The PDK used here is IHP SG13G2 with a modified .lib file: the timing, capacitance and power values were changed, while the .lef, .gds and wire RC files are unchanged. All results below are for the modified .lib, and differ from what the original PDK gives.

`config.mk`:
```
export PLATFORM = ihp-sg13g2
export DESIGN_NAME = cache_controller
export DESIGN_NICKNAME = d
export VERILOG_FILES = /design/src/rtl/cache_controller.sv
export SDC_FILE = /design/constraint.sdc
export NUM_CORES = 1
export LEC_CHECK = 0
export BUFFER_PORTS_ARGS = -buffer_cell sg13g2_buf_1
export CORE_AREA = 25 25 148 151
export CTS_CLUSTER_DIAMETER = 200
export CTS_CLUSTER_SIZE = 7
export DETAILED_ROUTE_END_ITERATION = 10
export DIE_AREA = 0 0 173 176
export LIB_FILES = /design/modified/sg13g2_stdcell_typ_1p20V_25C.lib
export PLACE_DENSITY = 0.9
export REMOVE_ABC_BUFFERS = 1
export SLEW_MARGIN = 20
export SYNTH_ARGS = -nofsm -noshare
export SYNTH_HDL_FRONTEND = slang
export SYNTH_SLANG_ARGS = --single-unit
```
`constraint.sdc`:
```
create_clock -name clk -period 4.4 [get_ports clk]
set_input_delay 1.32 -clock clk [delete_from_list [all_inputs] [get_ports clk]]
set_output_delay 1.32 -clock clk [all_outputs]
set_load 0.02 [all_outputs]
```
`src/rtl/cache_controller.sv`:
```
// Data-cache sequencer between the MEM stage and the SRAM controller.
// Read hits finish in the request cycle; misses fill a line; writes go through without allocate.
module cache_controller #(
    parameter logic [31:0] BASE_ADDR = 32'd1024,
    parameter int          CNT_W     = 16
) (
    input  logic             clk,
    input  logic             rst,
    input  logic             mem_r_en,
    input  logic             mem_w_en,
    input  logic [31:0]      address,
    input  logic [31:0]      wdata,
    output logic [31:0]      rdata,
    output logic             ready,
    output logic             sram_r_en,
    output logic             sram_w_en,
    output logic [31:0]      sram_address,
    output logic [31:0]      sram_wdata,
    input  logic [63:0]      sram_rdata,
    input  logic             sram_ready,
    output logic [16:0]      cache_address,
    output logic [63:0]      cache_write_data,
    output logic             cache_read_en,
    output logic             cache_write_en,
    output logic             cache_invalidate,
    input  logic [31:0]      cache_read_data,
    input  logic             cache_hit,
    output logic [CNT_W-1:0] hit_count,
    output logic [CNT_W-1:0] miss_count
);

    typedef enum logic [1:0] {
        IDLE,
        MISS,
        WRITE
    } state_t;

    state_t      state;
    state_t      state_next;
    logic [31:0] offset;
    logic        col;
    logic        hit_inc;
    logic        miss_inc;

    assign offset           = address - BASE_ADDR;
    assign col              = offset[2];
    assign cache_address    = offset[18:2];
    assign sram_address     = address;
    assign sram_wdata       = wdata;
    assign cache_write_data = sram_rdata;

    // NOTE: every output gets a default before the case so no path leaves one unassigned (no latches).
    always_comb begin
        state_next       = state;
        ready            = 1'b0;
        rdata            = '0;
        sram_r_en        = 1'b0;
        sram_w_en        = 1'b0;
        cache_read_en    = 1'b0;
        cache_write_en   = 1'b0;
        cache_invalidate = 1'b0;
        hit_inc          = 1'b0;
        miss_inc         = 1'b0;
        // Gating on rst drops the strobes immediately, before the async reset settles the state.
        if (!rst) begin
            case (state)
                IDLE: begin
                    if (mem_w_en) begin
                        cache_invalidate = 1'b1;
                        state_next       = WRITE;
                    end else if (mem_r_en) begin
                        if (cache_hit) begin
                            cache_read_en = 1'b1;
                            rdata         = cache_read_data;
                            ready         = 1'b1;
                            hit_inc       = 1'b1;
                        end else begin
                            miss_inc   = 1'b1;
                            state_next = MISS;
                        end
                    end else begin
                        ready = 1'b1;
                    end
                end
                MISS: begin
                    sram_r_en = 1'b1;
                    if (sram_ready) begin
                        cache_write_en = 1'b1;
                        ready          = 1'b1;
                        rdata          = col ? sram_rdata[63:32] : sram_rdata[31:0];
                        state_next     = IDLE;
                    end
                end
                WRITE: begin
                    sram_w_en = 1'b1;
                    if (sram_ready) begin
                        ready      = 1'b1;
                        state_next = IDLE;
                    end
                end
                default: state_next = IDLE;
            endcase
        end
    end

    // NOTE: registered state uses non-blocking assignments so all flops update from pre-edge values.
    always_ff @(posedge clk or posedge rst) begin
        if (rst) begin
            state <= IDLE;
        end else begin
            state <= state_next;
        end
    end

    always_ff @(posedge clk or posedge rst) begin
        if (rst) begin
            hit_count  <= '0;
            miss_count <= '0;
        end else begin
            if (hit_inc && (hit_count != {CNT_W{1'b1}})) begin
                hit_count <= hit_count + 1'b1;
            end
            if (miss_inc && (miss_count != {CNT_W{1'b1}})) begin
                miss_count <= miss_count + 1'b1;
            end
        end
    end

endmodule

```
`ihp-sg13g2_excerpts/config.mk`:
```
# Some lines of ihp-sg13g2/config.mk
# The design's config.mk overrides what is set with ?=.
export DONT_USE_CELLS += \
sg13g2_lgcp_1 \
sg13g2_sighold \
sg13g2_slgcp_1 \
sg13g2_dfrbp_2
export CORE_MARGIN ?= 17.5
export PLACE_DENSITY ?= 0.65
export MIN_ROUTING_LAYER    ?= Metal2
export MAX_ROUTING_LAYER    ?= Metal5
```
`ihp-sg13g2_excerpts/tech.lef`:
```
# Some lines of ihp-sg13g2/lef/sg13g2_tech.lef
LAYER Metal1
  TYPE ROUTING ;
  DIRECTION HORIZONTAL ;
  PITCH 0.42 ;
  WIDTH 0.16 ;
END Metal1
LAYER Metal2
  TYPE ROUTING ;
  DIRECTION VERTICAL ;
  PITCH 0.48 ;
  WIDTH 0.20 ;
END Metal2
LAYER Metal3
  TYPE ROUTING ;
  DIRECTION HORIZONTAL ;
  PITCH 0.42 ;
  WIDTH 0.20 ;
END Metal3
LAYER Metal4
  TYPE ROUTING ;
  DIRECTION VERTICAL ;
  PITCH 0.48 ;
  WIDTH 0.20 ;
END Metal4
LAYER Metal5
  TYPE ROUTING ;
  DIRECTION HORIZONTAL ;
  PITCH 0.42 ;
  WIDTH 0.20 ;
END Metal5
# Some lines of ihp-sg13g2/lef/sg13g2_stdcell.lef
SITE CoreSite
  CLASS CORE ;
  SIZE 0.48 BY 3.78 ;
END CoreSite
```
`ihp-sg13g2_excerpts/setRC.tcl`:
```
# Some lines of ihp-sg13g2/setRC.tcl
# Resistance in kohm and capacitance in pF, per um of wire. Final timing uses extracted values instead.
set_layer_rc -layer Metal2 -resistance 2.53519E-03 -capacitance 1.69121E-04
set_layer_rc -layer Metal3 -resistance 1.54329E-03 -capacitance 1.82832E-04
set_layer_rc -layer Metal4 -resistance 6.31424E-04 -capacitance 1.66454E-04
set_layer_rc -layer Metal5 -resistance 6.84051E-04 -capacitance 8.57431E-05
set_wire_rc -signal -resistance 2.07259E-03 -capacitance 1.73072E-04
set_wire_rc -clock -resistance 2.48603E-03 -capacitance 1.44812E-04
```
`ihp-sg13g2_excerpts/modified/cells.lib`:
```
/* Modified .lib (not the original IHP SG13G2 values) */
/* An excerpt, not the whole library; the values are the modified ones that the flow read. Cells:
   for some kinds of gate, the type with the most total area after synthesis of run 1. It also
   covers part of the worst setup path after synthesis of run 1. Some of that path's arcs have their
   delay table, with only the index points near the path's slews and loads. Of an arc's conditions,
   only those that set its delay on the path are kept. Further tables are examples, with their first
   few index points only. Other cells, attributes and tables are omitted. */
/* /design/modified/sg13g2_stdcell_typ_1p20V_25C.lib (modified) */
library (sg13g2_stdcell_typ_1p20V_25C) {
  delay_model : table_lookup;
  capacitive_load_unit (1,pf);
  leakage_power_unit : "1pW";
  time_unit : "1ns";
  voltage_unit : "1V";
  nom_voltage : 1.2;
  power_lut_template (POWER_7x7ds1) {
    variable_1 : input_transition_time;
    variable_2 : total_output_net_capacitance;
  }
  lu_table_template (TIMING_DELAY_7x7ds1) {
    variable_1 : input_net_transition;
    variable_2 : total_output_net_capacitance;
  }
  power_lut_template (passive_POWER_7x1ds1) {
    variable_1 : input_transition_time;
  }
  cell (sg13g2_a22oi_1) {
    area : 10.8486;
    cell_leakage_power : 279.119;
    pin (Y) {
      direction : "output";
      function : "!((A1*A2)+(B1*B2))";
      max_capacitance : 0.3;
      timing () {
        related_pin : "A2";
        timing_sense : negative_unate;
        timing_type : combinational;
        when : "(A1 * B1)";
        cell_fall (TIMING_DELAY_7x7ds1) {
          index_1 ("0.174, 0.3294, 0.6408, 1.263");
          index_2 ("0.001, 0.0234");
          values ( \
            "0.129833, 0.279481", \
            "0.168279, 0.350234", \
            "0.221955, 0.462024", \
            "0.293126, 0.628281" \
          );
        }
      }
    }
    pin (A1) {
      direction : "input";
      capacitance : 0.00375537;
      rise_capacitance : 0.00372749;
      fall_capacitance : 0.00378325;
    }
    pin (A2) {
      direction : "input";
      capacitance : 0.00374578;
      rise_capacitance : 0.00380794;
      fall_capacitance : 0.00368364;
    }
    pin (B1) {
      direction : "input";
      capacitance : 0.00367582;
      rise_capacitance : 0.00384181;
      fall_capacitance : 0.00350985;
    }
    pin (B2) {
      direction : "input";
      capacitance : 0.00364862;
      rise_capacitance : 0.00372534;
      fall_capacitance : 0.00357192;
    }
  }
  cell (sg13g2_and3_1) {
    area : 12.7008;
    cell_leakage_power : 186.261;
    pin (X) {
      direction : "output";
      function : "(A*B*C)";
      max_capacitance : 0.3;
      timing () {
        related_pin : "A";
        timing_sense : positive_unate;
        timing_type : combinational;
        cell_rise (TIMING_DELAY_7x7ds1) {
          index_1 ("0.0186, 0.0966");
          index_2 ("0.001, 0.0234");
          values ( \
            "0.112376, 0.206885", \
            "0.152125, 0.247273" \
          );
        }
      }
    }
    pin (A) {
      direction : "input";
      capacitance : 0.00238358;
      rise_capacitance : 0.00237688;
      fall_capacitance : 0.00239026;
    }
    pin (B) {
      direction : "input";
      capacitance : 0.00236355;
      rise_capacitance : 0.00240314;
      fall_capacitance : 0.00232395;
    }
    pin (C) {
      direction : "input";
      capacitance : 0.00237113;
      rise_capacitance : 0.00242201;
      fall_capacitance : 0.00232025;
    }
  }
  cell (sg13g2_buf_1) {
    area : 7.2576;
    cell_leakage_power : 250.42;
    pin (X) {
      direction : "output";
      function : "A";
      max_capacitance : 0.3;
      timing () {
        related_pin : "A";
        timing_sense : positive_unate;
        timing_type : combinational;
        cell_rise (TIMING_DELAY_7x7ds1) {
          index_1 ("0.3294, 0.6408");
          index_2 ("0.039, 0.0648, 0.108");
          values ( \
            "0.354508, 0.457628, 0.630474", \
            "0.420648, 0.523637, 0.695841" \
          );
        }
      }
      internal_power () {
        related_pin : "A";
        rise_power (POWER_7x7ds1) {
          index_1 ("0.0186, 0.0966");
          index_2 ("0.001, 0.0234");
          values ( \
            "0.00405724, 0.00434834", \
            "0.00386457, 0.00410317" \
          );
        }
      }
    }
    pin (A) {
      direction : "input";
      capacitance : 0.00221812;
      rise_capacitance : 0.00224688;
      fall_capacitance : 0.00218937;
    }
  }
  cell (sg13g2_buf_2) {
    area : 9.072;
    pin (X) {
      direction : "output";
      function : "A";
      max_capacitance : 0.6;
      timing () {
        related_pin : "A";
        timing_sense : positive_unate;
        timing_type : combinational;
        cell_fall (TIMING_DELAY_7x7ds1) {
          index_1 ("0.0186, 0.0966");
          index_2 ("0.001, 0.0468");
          values ( \
            "0.0879087, 0.176498", \
            "0.140153, 0.230615" \
          );
        }
      }
    }
    pin (A) {
      direction : "input";
      capacitance : 0.00256687;
      rise_capacitance : 0.00260974;
      fall_capacitance : 0.00252401;
    }
  }
  cell (sg13g2_buf_4) {
    area : 14.5152;
    pin (X) {
      direction : "output";
      function : "A";
      max_capacitance : 1.2;
      timing () {
        related_pin : "A";
        timing_sense : positive_unate;
        timing_type : combinational;
        cell_fall (TIMING_DELAY_7x7ds1) {
          index_1 ("0.0186, 0.0966");
          index_2 ("0.001, 0.0936, 0.156");
          values ( \
            "0.0899202, 0.18237, 0.233365", \
            "0.143777, 0.237679, 0.2889" \
          );
        }
      }
    }
    pin (A) {
      direction : "input";
      capacitance : 0.00362811;
      rise_capacitance : 0.00378202;
      fall_capacitance : 0.00347421;
    }
  }
  cell (sg13g2_dfrbpq_1) {
    area : 48.9888;
    cell_leakage_power : 684.091;
    pin (Q) {
      direction : "output";
      function : "IQ";
      max_capacitance : 0.3;
      timing () {
        related_pin : "CLK";
        timing_sense : non_unate;
        timing_type : rising_edge;
        cell_rise (TIMING_DELAY_7x7ds1) {
          index_1 ("0.0186, 0.0966");
          index_2 ("0.001, 0.0234, 0.039");
          values ( \
            "0.306372, 0.43425, 0.519149", \
            "0.380011, 0.509016, 0.594143" \
          );
        }
      }
    }
    pin (CLK) {
      direction : "input";
      capacitance : 0.00332362;
      rise_capacitance : 0.00356322;
      fall_capacitance : 0.00304408;
      internal_power () {
        rise_power (passive_POWER_7x1ds1) {
          index_1 ("0.0186, 0.0966, 0.174");
          values ( \
            "0.00994212, 0.00959445, 0.00961821" \
          );
        }
      }
    }
    pin (D) {
      direction : "input";
      capacitance : 0.00170354;
      rise_capacitance : 0.00169144;
      fall_capacitance : 0.00171566;
    }
    pin (RESET_B) {
      direction : "input";
      capacitance : 0.00610399;
      rise_capacitance : 0.00611591;
      fall_capacitance : 0.00609406;
    }
    ff (IQ,IQN) {
      clear : "RESET_B'";
      clocked_on : "CLK";
      next_state : "D";
    }
  }
  cell (sg13g2_inv_1) {
    area : 5.4432;
    cell_leakage_power : 83.7943;
    pin (Y) {
      direction : "output";
      function : "!(A)";
      max_capacitance : 0.3;
      timing () {
        related_pin : "A";
        timing_sense : negative_unate;
        timing_type : combinational;
        cell_rise (TIMING_DELAY_7x7ds1) {
          index_1 ("0.0186, 0.0966, 0.174, 0.3294");
          index_2 ("0.001, 0.0234");
          values ( \
            "0.0213873, 0.0882928", \
            "0.0414267, 0.132474", \
            "0.0514377, 0.167471", \
            "0.063908, 0.22161" \
          );
        }
      }
    }
    pin (A) {
      direction : "input";
      capacitance : 0.00252336;
      rise_capacitance : 0.0025689;
      fall_capacitance : 0.00247782;
    }
  }
  cell (sg13g2_mux2_1) {
    area : 18.144;
    cell_leakage_power : 347.338;
    pin (X) {
      direction : "output";
      function : "(!S*A0)+(S*A1)";
      max_capacitance : 0.3;
      timing () {
        related_pin : "A0";
        timing_sense : positive_unate;
        timing_type : combinational;
        cell_rise (TIMING_DELAY_7x7ds1) {
          index_1 ("0.0186, 0.0966, 0.174");
          index_2 ("0.001, 0.0234");
          values ( \
            "0.118199, 0.223855", \
            "0.171331, 0.277485", \
            "0.207488, 0.314977" \
          );
        }
      }
      internal_power () {
        related_pin : "S";
        rise_power (POWER_7x7ds1) {
          index_1 ("0.0186, 0.0966, 0.174");
          index_2 ("0.001, 0.0234");
          values ( \
            "0.00835063, 0.00870078", \
            "0.0082666, 0.00859899", \
            "0.00823789, 0.00850515" \
          );
        }
      }
    }
    pin (A0) {
      direction : "input";
      capacitance : 0.00342008;
      rise_capacitance : 0.0034723;
      fall_capacitance : 0.00336784;
    }
    pin (A1) {
      direction : "input";
      capacitance : 0.00354807;
      rise_capacitance : 0.00360009;
      fall_capacitance : 0.00349605;
    }
    pin (S) {
      direction : "input";
      capacitance : 0.00621188;
      rise_capacitance : 0.00626881;
      fall_capacitance : 0.00615496;
    }
  }
  cell (sg13g2_nand3_1) {
    area : 9.072;
    cell_leakage_power : 92.4159;
    pin (Y) {
      direction : "output";
      function : "!(A*B*C)";
      max_capacitance : 0.3;
      timing () {
        related_pin : "A";
        timing_sense : negative_unate;
        timing_type : combinational;
        cell_rise (TIMING_DELAY_7x7ds1) {
          index_1 ("0.0186, 0.0966");
          index_2 ("0.001, 0.0234, 0.039");
          values ( \
            "0.0435516, 0.151958, 0.225464", \
            "0.0838001, 0.225026, 0.300895" \
          );
        }
      }
    }
    pin (A) {
      direction : "input";
      capacitance : 0.00264939;
      rise_capacitance : 0.00268248;
      fall_capacitance : 0.0026163;
    }
    pin (B) {
      direction : "input";
      capacitance : 0.00276873;
      rise_capacitance : 0.00286572;
      fall_capacitance : 0.00267174;
    }
    pin (C) {
      direction : "input";
      capacitance : 0.00274084;
      rise_capacitance : 0.00285223;
      fall_capacitance : 0.00262944;
    }
  }
  cell (sg13g2_nor2_1) {
    area : 7.2576;
    pin (Y) {
      direction : "output";
      function : "!(A+B)";
      max_capacitance : 0.3;
      timing () {
        related_pin : "B";
        timing_sense : negative_unate;
        timing_type : combinational;
        cell_rise (TIMING_DELAY_7x7ds1) {
          index_1 ("0.0186, 0.0966, 0.174");
          index_2 ("0.001, 0.0234");
          values ( \
            "0.0598999, 0.283724", \
            "0.0985579, 0.343388", \
            "0.119439, 0.399599" \
          );
        }
      }
    }
    pin (A) {
      direction : "input";
      capacitance : 0.00331434;
      rise_capacitance : 0.00328328;
      fall_capacitance : 0.00334541;
    }
    pin (B) {
      direction : "input";
      capacitance : 0.00318178;
      rise_capacitance : 0.00326212;
      fall_capacitance : 0.00310142;
    }
  }
  cell (sg13g2_nor4_1) {
    area : 10.8864;
    cell_leakage_power : 113.728;
    pin (Y) {
      direction : "output";
      function : "!(A+B+C+D)";
      max_capacitance : 0.3;
    }
    pin (A) {
      direction : "input";
      capacitance : 0.00325556;
      rise_capacitance : 0.00321812;
      fall_capacitance : 0.00329299;
    }
    pin (B) {
      direction : "input";
      capacitance : 0.00327327;
      rise_capacitance : 0.00326332;
      fall_capacitance : 0.00328321;
    }
    pin (C) {
      direction : "input";
      capacitance : 0.00323984;
      rise_capacitance : 0.00325493;
      fall_capacitance : 0.00322474;
    }
    pin (D) {
      direction : "input";
      capacitance : 0.00308752;
      rise_capacitance : 0.00318766;
      fall_capacitance : 0.0029874;
    }
  }
  cell (sg13g2_o21ai_1) {
    area : 9.072;
    cell_leakage_power : 176.03;
    pin (Y) {
      direction : "output";
      function : "!((A1+A2)*B1)";
      max_capacitance : 0.3;
      timing () {
        related_pin : "A1";
        timing_sense : negative_unate;
        timing_type : combinational;
        cell_rise (TIMING_DELAY_7x7ds1) {
          index_1 ("0.0186, 0.0966, 0.174");
          index_2 ("0.001, 0.0234, 0.039");
          values ( \
            "0.0868939, 0.290715, 0.430279", \
            "0.123953, 0.332842, 0.472774", \
            "0.148049, 0.368895, 0.509339" \
          );
        }
      }
    }
    pin (A1) {
      direction : "input";
      capacitance : 0.00323669;
      rise_capacitance : 0.00332561;
      fall_capacitance : 0.00314776;
    }
    pin (A2) {
      direction : "input";
      capacitance : 0.00320698;
      rise_capacitance : 0.00338644;
      fall_capacitance : 0.00302751;
    }
    pin (B1) {
      direction : "input";
      capacitance : 0.00308124;
      rise_capacitance : 0.00316764;
      fall_capacitance : 0.00299485;
    }
  }
  cell (sg13g2_or4_1) {
    area : 14.5152;
    cell_leakage_power : 232.084;
    pin (X) {
      direction : "output";
      function : "(A+B+C+D)";
      max_capacitance : 0.3;
      timing () {
        related_pin : "D";
        timing_sense : positive_unate;
        timing_type : combinational;
        cell_fall (TIMING_DELAY_7x7ds1) {
          index_1 ("0.0186, 0.0966, 0.174");
          index_2 ("0.001, 0.0234, 0.039");
          values ( \
            "0.215297, 0.347982, 0.412083", \
            "0.254861, 0.388088, 0.451607", \
            "0.291538, 0.425375, 0.489361" \
          );
        }
      }
    }
    pin (A) {
      direction : "input";
      capacitance : 0.00297603;
      rise_capacitance : 0.00299117;
      fall_capacitance : 0.00296088;
    }
    pin (B) {
      direction : "input";
      capacitance : 0.00287172;
      rise_capacitance : 0.00291209;
      fall_capacitance : 0.00283137;
    }
    pin (C) {
      direction : "input";
      capacitance : 0.00283405;
      rise_capacitance : 0.00289268;
      fall_capacitance : 0.00277543;
    }
    pin (D) {
      direction : "input";
      capacitance : 0.00273963;
      rise_capacitance : 0.00285956;
      fall_capacitance : 0.00261971;
    }
  }
  cell (sg13g2_xnor2_1) {
    area : 14.5152;
    cell_leakage_power : 284.36;
    pin (Y) {
      direction : "output";
      function : "!(A^B)";
      max_capacitance : 0.3;
      timing () {
        related_pin : "A";
        timing_sense : non_unate;
        timing_type : combinational;
        cell_rise (TIMING_DELAY_7x7ds1) {
          index_1 ("0.0186, 0.0966, 0.174");
          index_2 ("0.001, 0.0234");
          values ( \
            "0.0783304, 0.268438", \
            "0.11799, 0.31476", \
            "0.142628, 0.354768" \
          );
        }
      }
    }
    pin (A) {
      direction : "input";
      capacitance : 0.0062964;
      rise_capacitance : 0.00633358;
      fall_capacitance : 0.00625923;
    }
    pin (B) {
      direction : "input";
      capacitance : 0.00569891;
      rise_capacitance : 0.00572276;
      fall_capacitance : 0.00567505;
    }
  }
}
```
Results with the modified .lib:
Cells and area after synthesis of run 1, for the excerpt's cell types
Instances and area
  dfrbpq_1: number 34, area of all instances 1665.6 um^2
  buf_1: number 148, area of all instances 1074.1 um^2
  mux2_1: number 42, area of all instances 762.0 um^2
  a22oi_1: number 34, area of all instances 368.9 um^2
  inv_1: number 47, area of all instances 255.8 um^2
  nand3_1: number 16, area of all instances 145.2 um^2
  xnor2_1: number 8, area of all instances 116.1 um^2
  nor4_1: number 8, area of all instances 87.1 um^2
  nor2_1: number 11, area of all instances 79.8 um^2
  o21ai_1: number 8, area of all instances 72.6 um^2
  or4_1: number 4, area of all instances 58.1 um^2
  and3_1: number 4, area of all instances 50.8 um^2
  buf_4: number 1, area of all instances 14.5 um^2
  buf_2: number 1, area of all instances 9.1 um^2
  types not in the excerpt (15): number 81, area of all instances 805.6 um^2
  all cells: number 447, area of all instances 5565.3 um^2

Worst setup path after synthesis of run 1, arc by arc
No wires, ideal clock.
Start of the path
  path kind: input to output
  arrival at the input port: 1.3200 ns
Arc by arc
  buf_2: timing arc A -> X, edges fall -> fall, input transition 0.0000 ns, fanout 8, load 0.0235 pF, arc delay 0.1187 ns, arrival at the output 1.4387 ns
  or4_1: timing arc D -> X, edges fall -> fall, input transition 0.0689 ns, fanout 1, load 0.0035 pF, arc delay 0.2555 ns, arrival at the output 1.6942 ns
  buf_4: timing arc A -> X, edges fall -> fall, input transition 0.0672 ns, fanout 7, load 0.0274 pF, arc delay 0.1501 ns, arrival at the output 1.8444 ns
  nor2_1: timing arc B -> Y, edges fall -> rise, input transition 0.0532 ns, fanout 7, load 0.0214 pF, arc delay 0.2897 ns, arrival at the output 2.1340 ns
  buf_1: timing arc A -> X, edges rise -> rise, input transition 0.3373 ns, fanout 10, load 0.0543 pF, arc delay 0.4172 ns, arrival at the output 2.5513 ns
  a22oi_1: timing arc A2 -> Y, edges rise -> fall, input transition 0.3304 ns, fanout 1, load 0.0025 pF, arc delay 0.1805 ns, arrival at the output 2.7317 ns
  inv_1: timing arc A -> Y, edges fall -> rise, input transition 0.1120 ns, fanout 1, load 0.0200 pF, arc delay 0.1248 ns, arrival at the output 2.8566 ns
At the end point
  arrival: 2.8566 ns
  required time: 3.0800 ns
  slack: 0.2234 ns

Results with the modified .lib:
==> results.md, run 1 <==
* Minimum clock period at 4200 ps
* Fin Hold WS at 616 ps
* Initial Util at 37.6%
* RSZ-0062 raised after global routing: false
* R2R Setup Slk at 1640 ps
* Ant. Diodes at 0
* Post-synthesis sequential area ratio at 29.9%
* Fill cells at 888
* Crit path DAT at 2880 ps
* Distinct cells, synth at 29
* CTS Sinks at 34
* Post-DP HPWL at 19.9 mm
* Worst Skew at 9.46 ps
* Top cell type's share of synthesized area at 29.9%
* Final setup vio count at 0
* Fin. max-slew vios at 0
* Share of layout cells above drive strength 1 at 3.81%
* FF-to-FF Start: state[0]
* Most frequent cells after synthesis: buf_1 (148), inv_1 (47), mux2_1 (42)
* Initial DRT Pass Iterations at 4
* CP max FO at 6
* # rows at 32
* Routed via count at 3396
* Worst Hold Class: register to register
* First-pass GRT wire length at 30.3 mm
* Tap cells at 0
* Port bufs at 265
* Routability cong. at 0.733
* Crit path launch: address[10]
* Critical path capture point type: primary output
* Yosys top cell by area: dfrbpq_1
* Max Cap Viol at 0
* Post-route cell area at 6830 sq um
* Drt total wl at 22.1 mm
* Die Area at 30400 sq um
* Placed cell areas at 6610 sq um
* Die height at 176 microns
* Synth Warn # at 1
* Period Utilization, post-route at 95.4%
* PD cells at 123 nW/um^2
* Count leader, synth: buf_1
* Wire per inst at 36.6 microns
* Leakage at 805 nW
* Main synth FF type: dfrbpq_1
* Clock Latency Late Sink at 340 ps
* Detailed router's first-iteration violation count at 217
* Slew @ Worst Pin at 647 ps
* H-Tree Depth at 3
* Core footprint at 14800 sq um
* Vias per Instance at 5.63
* Clk buf depth at 2
* Max-fanout violation count at 0
* Hold Startpoint: hit_count[15]
* Largest net degree at the start of global routing at 9
* Startpoint Class: primary input
* Worst rel slew slack at 74.2%
* Tot GR Track Use at 9.39%
* CTS tree: built
* # IOs at 381
* VDD IR max at 0.00196 V
* Ranking of synthesized cells by area: dfrbpq_1 (30%), buf_1 (19%), mux2_1 (14%)
* Crit path required time at 3080 ps
* Root buf cell: buf_4
* Die X at 173 microns
* Initial antenna violation count at 0
* Synth Instances at 447
* Final hold violation count at 0
* Synth Area per Inst at 12.5 sq um
* Kind of critical path: primary input to primary output
* #FFs+latches synth at 34
* TritonCTS Buffers at 9
* Routed Antenna Nets at 0
* GRT overflow at 0
* Area Overhead vs Synth at 22.7%
* Final net count at 765
* CTS clk-pin slew, worst paths at 60 ps
* Area of the mapped netlist at 5570 sq um
* F_max at 0.238 GHz
* Vias in the first global route at 3587
* Status: finished clean
* DRC at 0
layout make-up:
| cell class | instances | area [sq um] | area share, % |
|---|---|---|---|
| repair buffers | 292 | 2160 | 31.7 |
| flip-flops and latches | 34 | 1670 | 24.4 |
| multi-input cells | 215 | 2530 | 37.0 |
| inverters | 47 | 256 | 3.75 |
| clock buffers | 15 | 218 | 3.19 |
worst paths after layout:
path	endpoint	depth (start not counted)
setup reg to reg	miss_count[11]	6
min in group asynchronous	miss_count[3]	3
hold reg to reg	hit_count[15]	2
setup / recovery	cache_address[16]	6
max in group asynchronous	hit_count[8]	5
hold / removal	hit_count[15]	2
where the power goes:
part / switching, W / internal, W
logic: 0.000159 / 0.0000640
clock network: 0.0000819 / 0.0000874
registers: 0.0000289 / 0.000420
total: 0.000270 / 0.000572
kinds of logic (layout without fill, tap and decap cells):
kind of cell	Yosys count	in the layout	share of synthesized area, %
buf+inv	198	354	24.7
simple gates	101	101	17.5
compound gates	60	60	11.0
mux	42	42	13.7
flops	34	34	29.9
xor+xnor	12	12	3.13
per-layer routing:
layer / part of all wire [%] / routed length [microns] / vias to the layer above / global-route usage, %
Metal1: - / - / 1710 / -
Metal2: 40 / 8750 / 1552 / 17.5
Metal3: 54 / 11800 / 106 / 18.0
Metal4: 2.0 / 452 / 28 / 0.102
Metal5: 4.7 / 1040 / - / 1.64
critical path, stage by stage:
cell and delay, ps:
buf_1 180, or4_1 450, or4_1 350, nor2_1 170
xor2_1 190, buf_1 220
what timing repair did:
item | CTS | global route
hold buffers | 0 | 0
setup buffers | 0 | 0
resized for setup | 0 | 1
endpoints found under the setup margin | 0 | 1
placed cells by master (no fill, tap or decap):
cell | synthesis | routed
or4_1 | 4 | 4
a21oi_1 | 16 | 16
nor4_2 | 1 | 1
and3_1 | 4 | 4
inv_1 | 47 | 47
nor4_1 | 8 | 8
nor3_2 | 1 | 1
buf_2 | 1 | 2
nand2_1 | 16 | 16
or3_1 | 4 | 4
buf_4 | 1 | 16
xnor2_1 | 8 | 8
nand3_1 | 16 | 16
o21ai_1 | 8 | 8
a22oi_1 | 34 | 34
nor2_2 | 0 | 1
buf_1 | 148 | 287
nand4_1 | 6 | 6
a21o_1 | 2 | 2
nor2_1 | 11 | 10
mux2_1 | 42 | 42
dfrbpq_1 | 34 | 34
buf_8 | 1 | 2
nor2b_1 | 2 | 2
and2_1 | 5 | 5
xor2_1 | 4 | 4
nor3_1 | 9 | 9
and4_1 | 2 | 2
nand2b_1 | 10 | 10
or2_1 | 2 | 2
registers in the layout (all words and copies together) (netlist names):
register,count
miss_count,16
hit_count,16
state,2
metrics by stage:
stage	util, %	setup TNS (ps)	instances	total power [W]	worst slack (ps)
floorplan	-	-61610	296	0.000553	-1880
global placement	44.6	0	588	0.000676	279
detailed placement	44.6	0	588	0.000682	119
CTS	46.1	0	603	0.000851	113
global route	46.1	0	603	0.000892	127
finish	46.1	0	603	0.000842	200
Note: power is estimated with default switching activity, not from simulation.
==> run 2: changes to the inputs <==
==> constraint.sdc (replaced) <==
create_clock -name clk -period 4.4 [get_ports clk]
set_input_delay 1.32 -clock clk [delete_from_list [all_inputs] [get_ports clk]]
set_output_delay 1.32 -clock clk [all_outputs]
set_load 0.1 [all_outputs]
Results with the modified .lib:
==> results.md, run 2 (synthesized netlist as in run 1, its figures left out) <==
* Core footprint at 14800 sq um (unchanged)
* Share of layout cells above drive strength 1 at 10.7% (+6.9 points)
* Fin Hold WS at 588 ps (-27.6 ps)
* FF-to-FF Start: hit_count[8]
* Fin. max-slew vios at 0 (unchanged)
* Largest net degree at the start of global routing at 9 (unchanged)
* Minimum clock period at 4240 ps (+41.2 ps)
* Final net count at 767 (+0.26%)
* DRC at 0 (unchanged)
* Die height at 176 microns (unchanged)
* Initial antenna violation count at 0 (unchanged)
* R2R Setup Slk at 1640 ps (about the same)
* Hold Startpoint: hit_count[15]
* Critical path capture point type: primary output
* Hold path endpoint: hit_count[15]
* Worst Skew at 6.37 ps (-3.09 ps)
* First-pass GRT wire length at 31.3 mm (+3.3%)
* # IOs at 381 (unchanged)
* Startpoint Class: primary input
* Number of hold buffers added after CTS at 0 (unchanged)
* Root buf cell: buf_4
* # rows at 32 (unchanged)
* Final hold violation count at 0 (unchanged)
* Crit path required time at 3080 ps (about the same)
* Final Core Density at 50.5% (+4.4 points)
* Cell count after placement at 590 (+0.34%)
* H-Tree Depth at 3 (unchanged)
* Vias per Instance at 5.72 (+1.6%)
* Routed via count at 3462 (+1.9%)
* Status: finished clean
* FF-to-FF path depth at 4 (-2)
* F_max at 0.236 GHz (-0.97%)
* Biggest registers after layout: hit_count x16, miss_count x16, state x2
* Crit path DAT at 2920 ps (+40 ps)
* Post-route cell area at 7480 sq um (+9.6%)
* CTS Sinks at 34 (unchanged)
* Most frequent cells in the layout: buf_1 (247), inv_1 (47), mux2_1 (42)
* Die Area at 30400 sq um (unchanged)
* Clk buf depth at 2 (unchanged)
* Leakage at 807 nW (+0.24%)
* Slew @ Worst Pin at 707 ps (+59.6 ps)
* CTS tree: built
* Initial DRT Pass Iterations at 4 (unchanged)
* Vias in the first global route at 3676 (+2.5%)
* Routability cong. at 0.735 (+0.26%)
* Kind of critical path: primary input to primary output
* Initial Util at 37.6% (unchanged)
* Detailed router's first-iteration violation count at 372 (+71%)
* Ant. Diodes at 0 (unchanged)
* Routed Antenna Nets at 0 (unchanged)
* Worst hold path cell count at 2 (unchanged)
* Drt total wl at 22.9 mm (+3.7%)
* TritonCTS Buffers at 9 (unchanged)
* Placed cell areas at 7260 sq um (+9.9%)
* Final Non-Filler Cells at 605 (+0.33%)
* CTS clk-pin slew, worst paths at 60 ps (about the same)
* Reg-to-reg critical path endpoint: hit_count[1]
* Area Overhead vs Synth at 34.4%
* Tap cells at 0 (unchanged)
* Port bufs at 265 (unchanged)
* GRT overflow at 0 (unchanged)
* Max Cap Viol at 0 (unchanged)
* Wire per inst at 37.9 microns (+3.4%)
* Worst rel slew slack at 71.8% (-2.4 points)
* Commonest non-fill, non-tap cell in the layout: buf_1
* Period Utilization, post-route at 96.4% (+0.94 points)
* Post-DP HPWL at 20.8 mm (+4.3%)
* Worst Hold Class: register to register
* Die X at 173 microns (unchanged)
* RSZ-0062 raised after global routing: false
* Max-fanout violation count at 0 (unchanged)
* CP max FO at 8 (+2)
* Tot GR Track Use at 9.75% (+0.36 points)
* Final setup vio count at 0 (unchanged)
* Clock Latency Late Sink at 350 ps (about the same)
* PD cells at 151 nW/um^2 (+22%)
* VDD IR max at 0.00260 V (+33%)
* Setup bufs post-CTS at 0 (unchanged)
## run 2: cell types whose count changed in the layout (fill, tap and decap cells not counted), sizes merged
cell  delta
buf      +2
## run 2: power by group
| group | internal [W] | switching, W | total (W) |
|---|---|---|---|
| logic | 0.0000788 | 0.000428 | 0.000507 |
| registers | 0.000420 | 0.0000293 | 0.000450 |
| clock network | 0.0000874 | 0.0000822 | 0.000170 |
## run 2: repair_timing
action / CTS / global route
resized for setup: 0 / 1
setup endpoints to repair: 0 / 17
endpoints found under the hold margin: 0 / 0
## run 2: cell type report
class	count	area [sq um]
fillers	820	7320
repair buffers	294	2820
multi-input cells	215	2530
flip-flops and latches	34	1670
inverters	47	256
clock buffers	15	218
## run 2: worst max-delay path by stage
stage / startpoint / end / slack (ps) / cells after the start
2_1_floorplan: sram_ready / rdata[0] / -4040 / 4
3_3_place_gp: rst / rdata[31] / 170 / 8
3_5_place_dp: rst / rdata[6] / 60 / 8
4_1_cts: rst / rdata[6] / 50 / 8
5_1_grt: rst / rdata[6] / 4 / 8
6_report: rst / rdata[6] / 160 / 8
## run 2: routing by layer
| metal | track usage, % | vias up | wire, microns |
|---|---|---|---|
| Metal5 | 1.64 | - | 1040 |
| Metal3 | 18.5 | 114 | 12200 |
| Metal1 | - | 1712 | - |
| Metal2 | 18.4 | 1606 | 9220 |
| Metal4 | 0.117 | 30 | 432 |
## run 2: worst max-delay path: stages
cell and delay [ps]:
buf_1 170, or4_1 360, nor2_2 180, buf_8 190, buf_1 260, a22oi_1 180
inv_1 90, buf_8 180
## run 2: per-stage QoR
step                      setup WS [ps]  TNS, ps  total power [W]
final                               159        0          0.00113
after detailed placement           57.3        0         0.000967
after floorplan                   -4040  -133910         0.000721
after global routing               3.75        0          0.00118
after global placement              167        0         0.000961
after CTS                          46.2        0          0.00114
==> run 3: changes to the inputs <==
==> constraint.sdc (replaced) <==
create_clock -name clk -period 4.4 [get_ports clk]
set_input_delay 0.44 -clock clk [delete_from_list [all_inputs] [get_ports clk]]
set_output_delay 0.44 -clock clk [all_outputs]
set_load 0.1 [all_outputs]
Results with the modified .lib:
==> results.md, run 3 (synthesized netlist as in run 1, its figures left out) <==
* Power after layout at 0.00111 W (-1.9%)
* Post-CTS Resized at 0 (unchanged)
* Metal4 wire len at 598 microns (+38%)
* Routed via count at 3440 (-0.64%)
* Post-DP HPWL at 20.1 mm (-3.2%)
* Drt total wl at 22.3 mm (-2.6%)
* CTS clk-pin slew, worst paths at 60 ps (about the same)
* Final setup vio count at 0 (unchanged)
* Vias per Instance at 5.71 (-0.14%)
* Critical path capture point type: primary output
* Die X at 173 microns (unchanged)
* CP max FO at 8 (unchanged)
* RSZ-0062 raised after global routing: false
* Vias in the first global route at 3652 (-0.65%)
* # rows at 32 (unchanged)
* Die Area at 30400 sq um (unchanged)
* Routability cong. at 0.719 (-2.1%)
* Final net count at 764 (-0.39%)
* Slew @ Worst Pin at 832 ps (+125 ps)
* Clock Latency Late Sink at 340 ps (about the same)
* Worst Hold Class: primary input to register
* Tap cells at 0 (unchanged)
* Die height at 176 microns (unchanged)
* Ant. Diodes at 0 (unchanged)
* Root buf cell: buf_4
* Wire per inst at 37.0 microns (-2.1%)
* Tot GR Track Use at 9.39% (-0.36 points)
* Share of layout cells above drive strength 1 at 4.15% (-6.6 points)
* DRT Metal2 WL at 8.50 mm (-7.8%)
* Fin. max-slew vios at 0 (unchanged)
* TritonCTS Buffers at 9 (unchanged)
* Setup bufs post-CTS at 0 (unchanged)
* Initial antenna violation count at 0 (unchanged)
* WL Metal3 at 12.0 mm (-1.9%)
* Final hold violation count at 0 (unchanged)
* First-pass GRT wire length at 30.3 mm (-3.2%)
* CTS Sinks at 34 (unchanged)
* Most frequent cells in the layout: buf_1 (283), inv_1 (47), mux2_1 (42)
* Minimum clock period at 3720 ps (-518 ps)
* Crit path DAT at 3280 ps (+360 ps)
* Period Utilization, post-route at 84.6% (-12 points)
* Worst rel slew slack at 66.8% (-5.0 points)
* Initial DRT Pass Iterations at 4 (unchanged)
* Port bufs at 265 (unchanged)
* Placed cell areas at 6570 sq um (-9.5%)
* Area used by multi-input combinational logic at 2520 sq um (-0.14%)
* Routed Antenna Nets at 0 (unchanged)
* Biggest registers after layout: hit_count x16, miss_count x16, state x2
* Fill cells at 885 (+7.9%)
* Status: finished clean
* Core footprint at 14800 sq um (unchanged)
* Setup WS post-layout at 678 ps (+518 ps)
* Largest net degree at the start of global routing at 9 (unchanged)
* VDD IR max at 0.00285 V (+9.5%)
* Post-route cell area at 6790 sq um (-9.3%)
* Setup TNS Final at 0 ps (unchanged)
* Number of hold buffers added after CTS at 0 (unchanged)
* Initial Util at 37.6% (unchanged)
* CTS tree: built
* GRT overflow at 0 (unchanged)
* Worst Skew at 5.64 ps (-0.726 ps)
* PD cells at 163 nW/um^2 (+8.1%)
* Area Overhead vs Synth at 22.0%
* Detailed router's first-iteration violation count at 270 (-27%)
* Worst slack, placed at 900 ps (+843 ps)
* Kind of critical path: register to primary output
* Crit path required time at 3960 ps (+880 ps)
* Clk buf depth at 2 (unchanged)
* Reg area at 1670 sq um (unchanged)
* # IOs at 381 (unchanged)
* Max-fanout violation count at 0 (unchanged)
* H-Tree Depth at 3 (unchanged)
* Startpoint Class: register
* Max Cap Viol at 0 (unchanged)
* F_max at 0.269 GHz (+14%)
* Leakage at 810 nW (+0.35%)
* Commonest non-fill, non-tap cell in the layout: buf_1
* DRC at 0 (unchanged)
run 3: cell count changes in the layout (fill, tap and decap cells not counted):
cell and delta:
buf_1 +36, buf_2 +4, buf_4 -3, nor2_1 +1, nor2_2 -1, buf_8 -40
run 3: layout make-up:
type / instances / share of cell area (%)
Timing Repair Buffer: 291 / 31.3
Clock buffer: 15 / 3.21
Multi-Input combinational cell: 215 / 37.2
Sequential cell: 34 / 24.5
Inverter: 47 / 3.77
run 3: through the flow:
stage,cells,hold WS (ps),utilization (%)
floorplan,296,614,-
finish,602,524,45.9
global route,602,512,45.9
detailed placement,587,583,44.4
global placement,587,570,44.4
CTS,602,505,45.9
run 3: path summary, 6_finish.rpt:
kind	from	end	slack (ps)	cells after the start
worst max-delay path	state[0]	rdata[24]	680	7
min in group asynchronous	rst	miss_count[2]	1050	3
worst min-delay path	rst	state[0]	520	3
max in group asynchronous	rst	hit_count[7]	2460	5
worst min register to register	miss_count[8]	miss_count[8]	610	1
worst max register to register	hit_count[10]	hit_count[0]	1660	4
run 3: where the power goes:
part           total (W)  switching, W  internal [W]
clock           0.000171     0.0000830     0.0000874
combinational   0.000487      0.000424     0.0000632
sequential      0.000447     0.0000271      0.000420
total            0.00111      0.000534      0.000571
run 3: worst max-delay path, cell delays in order, from the launching register on:
cell and delay [ps]:
dfrbpq_1 480, or4_1 570, nor2_1 570, buf_1 390, buf_1 230, a22oi_1 130
inv_1 50, buf_1 510
run 3: metal layers:
layer	GRT usage, %	vias to the layer above	part of all wire [%]
Metal1	-	1709	-
Metal2	16.8	1565	38
Metal3	18.1	126	54
Metal4	0.277	40	2.7
Metal5	1.91	-	5.5
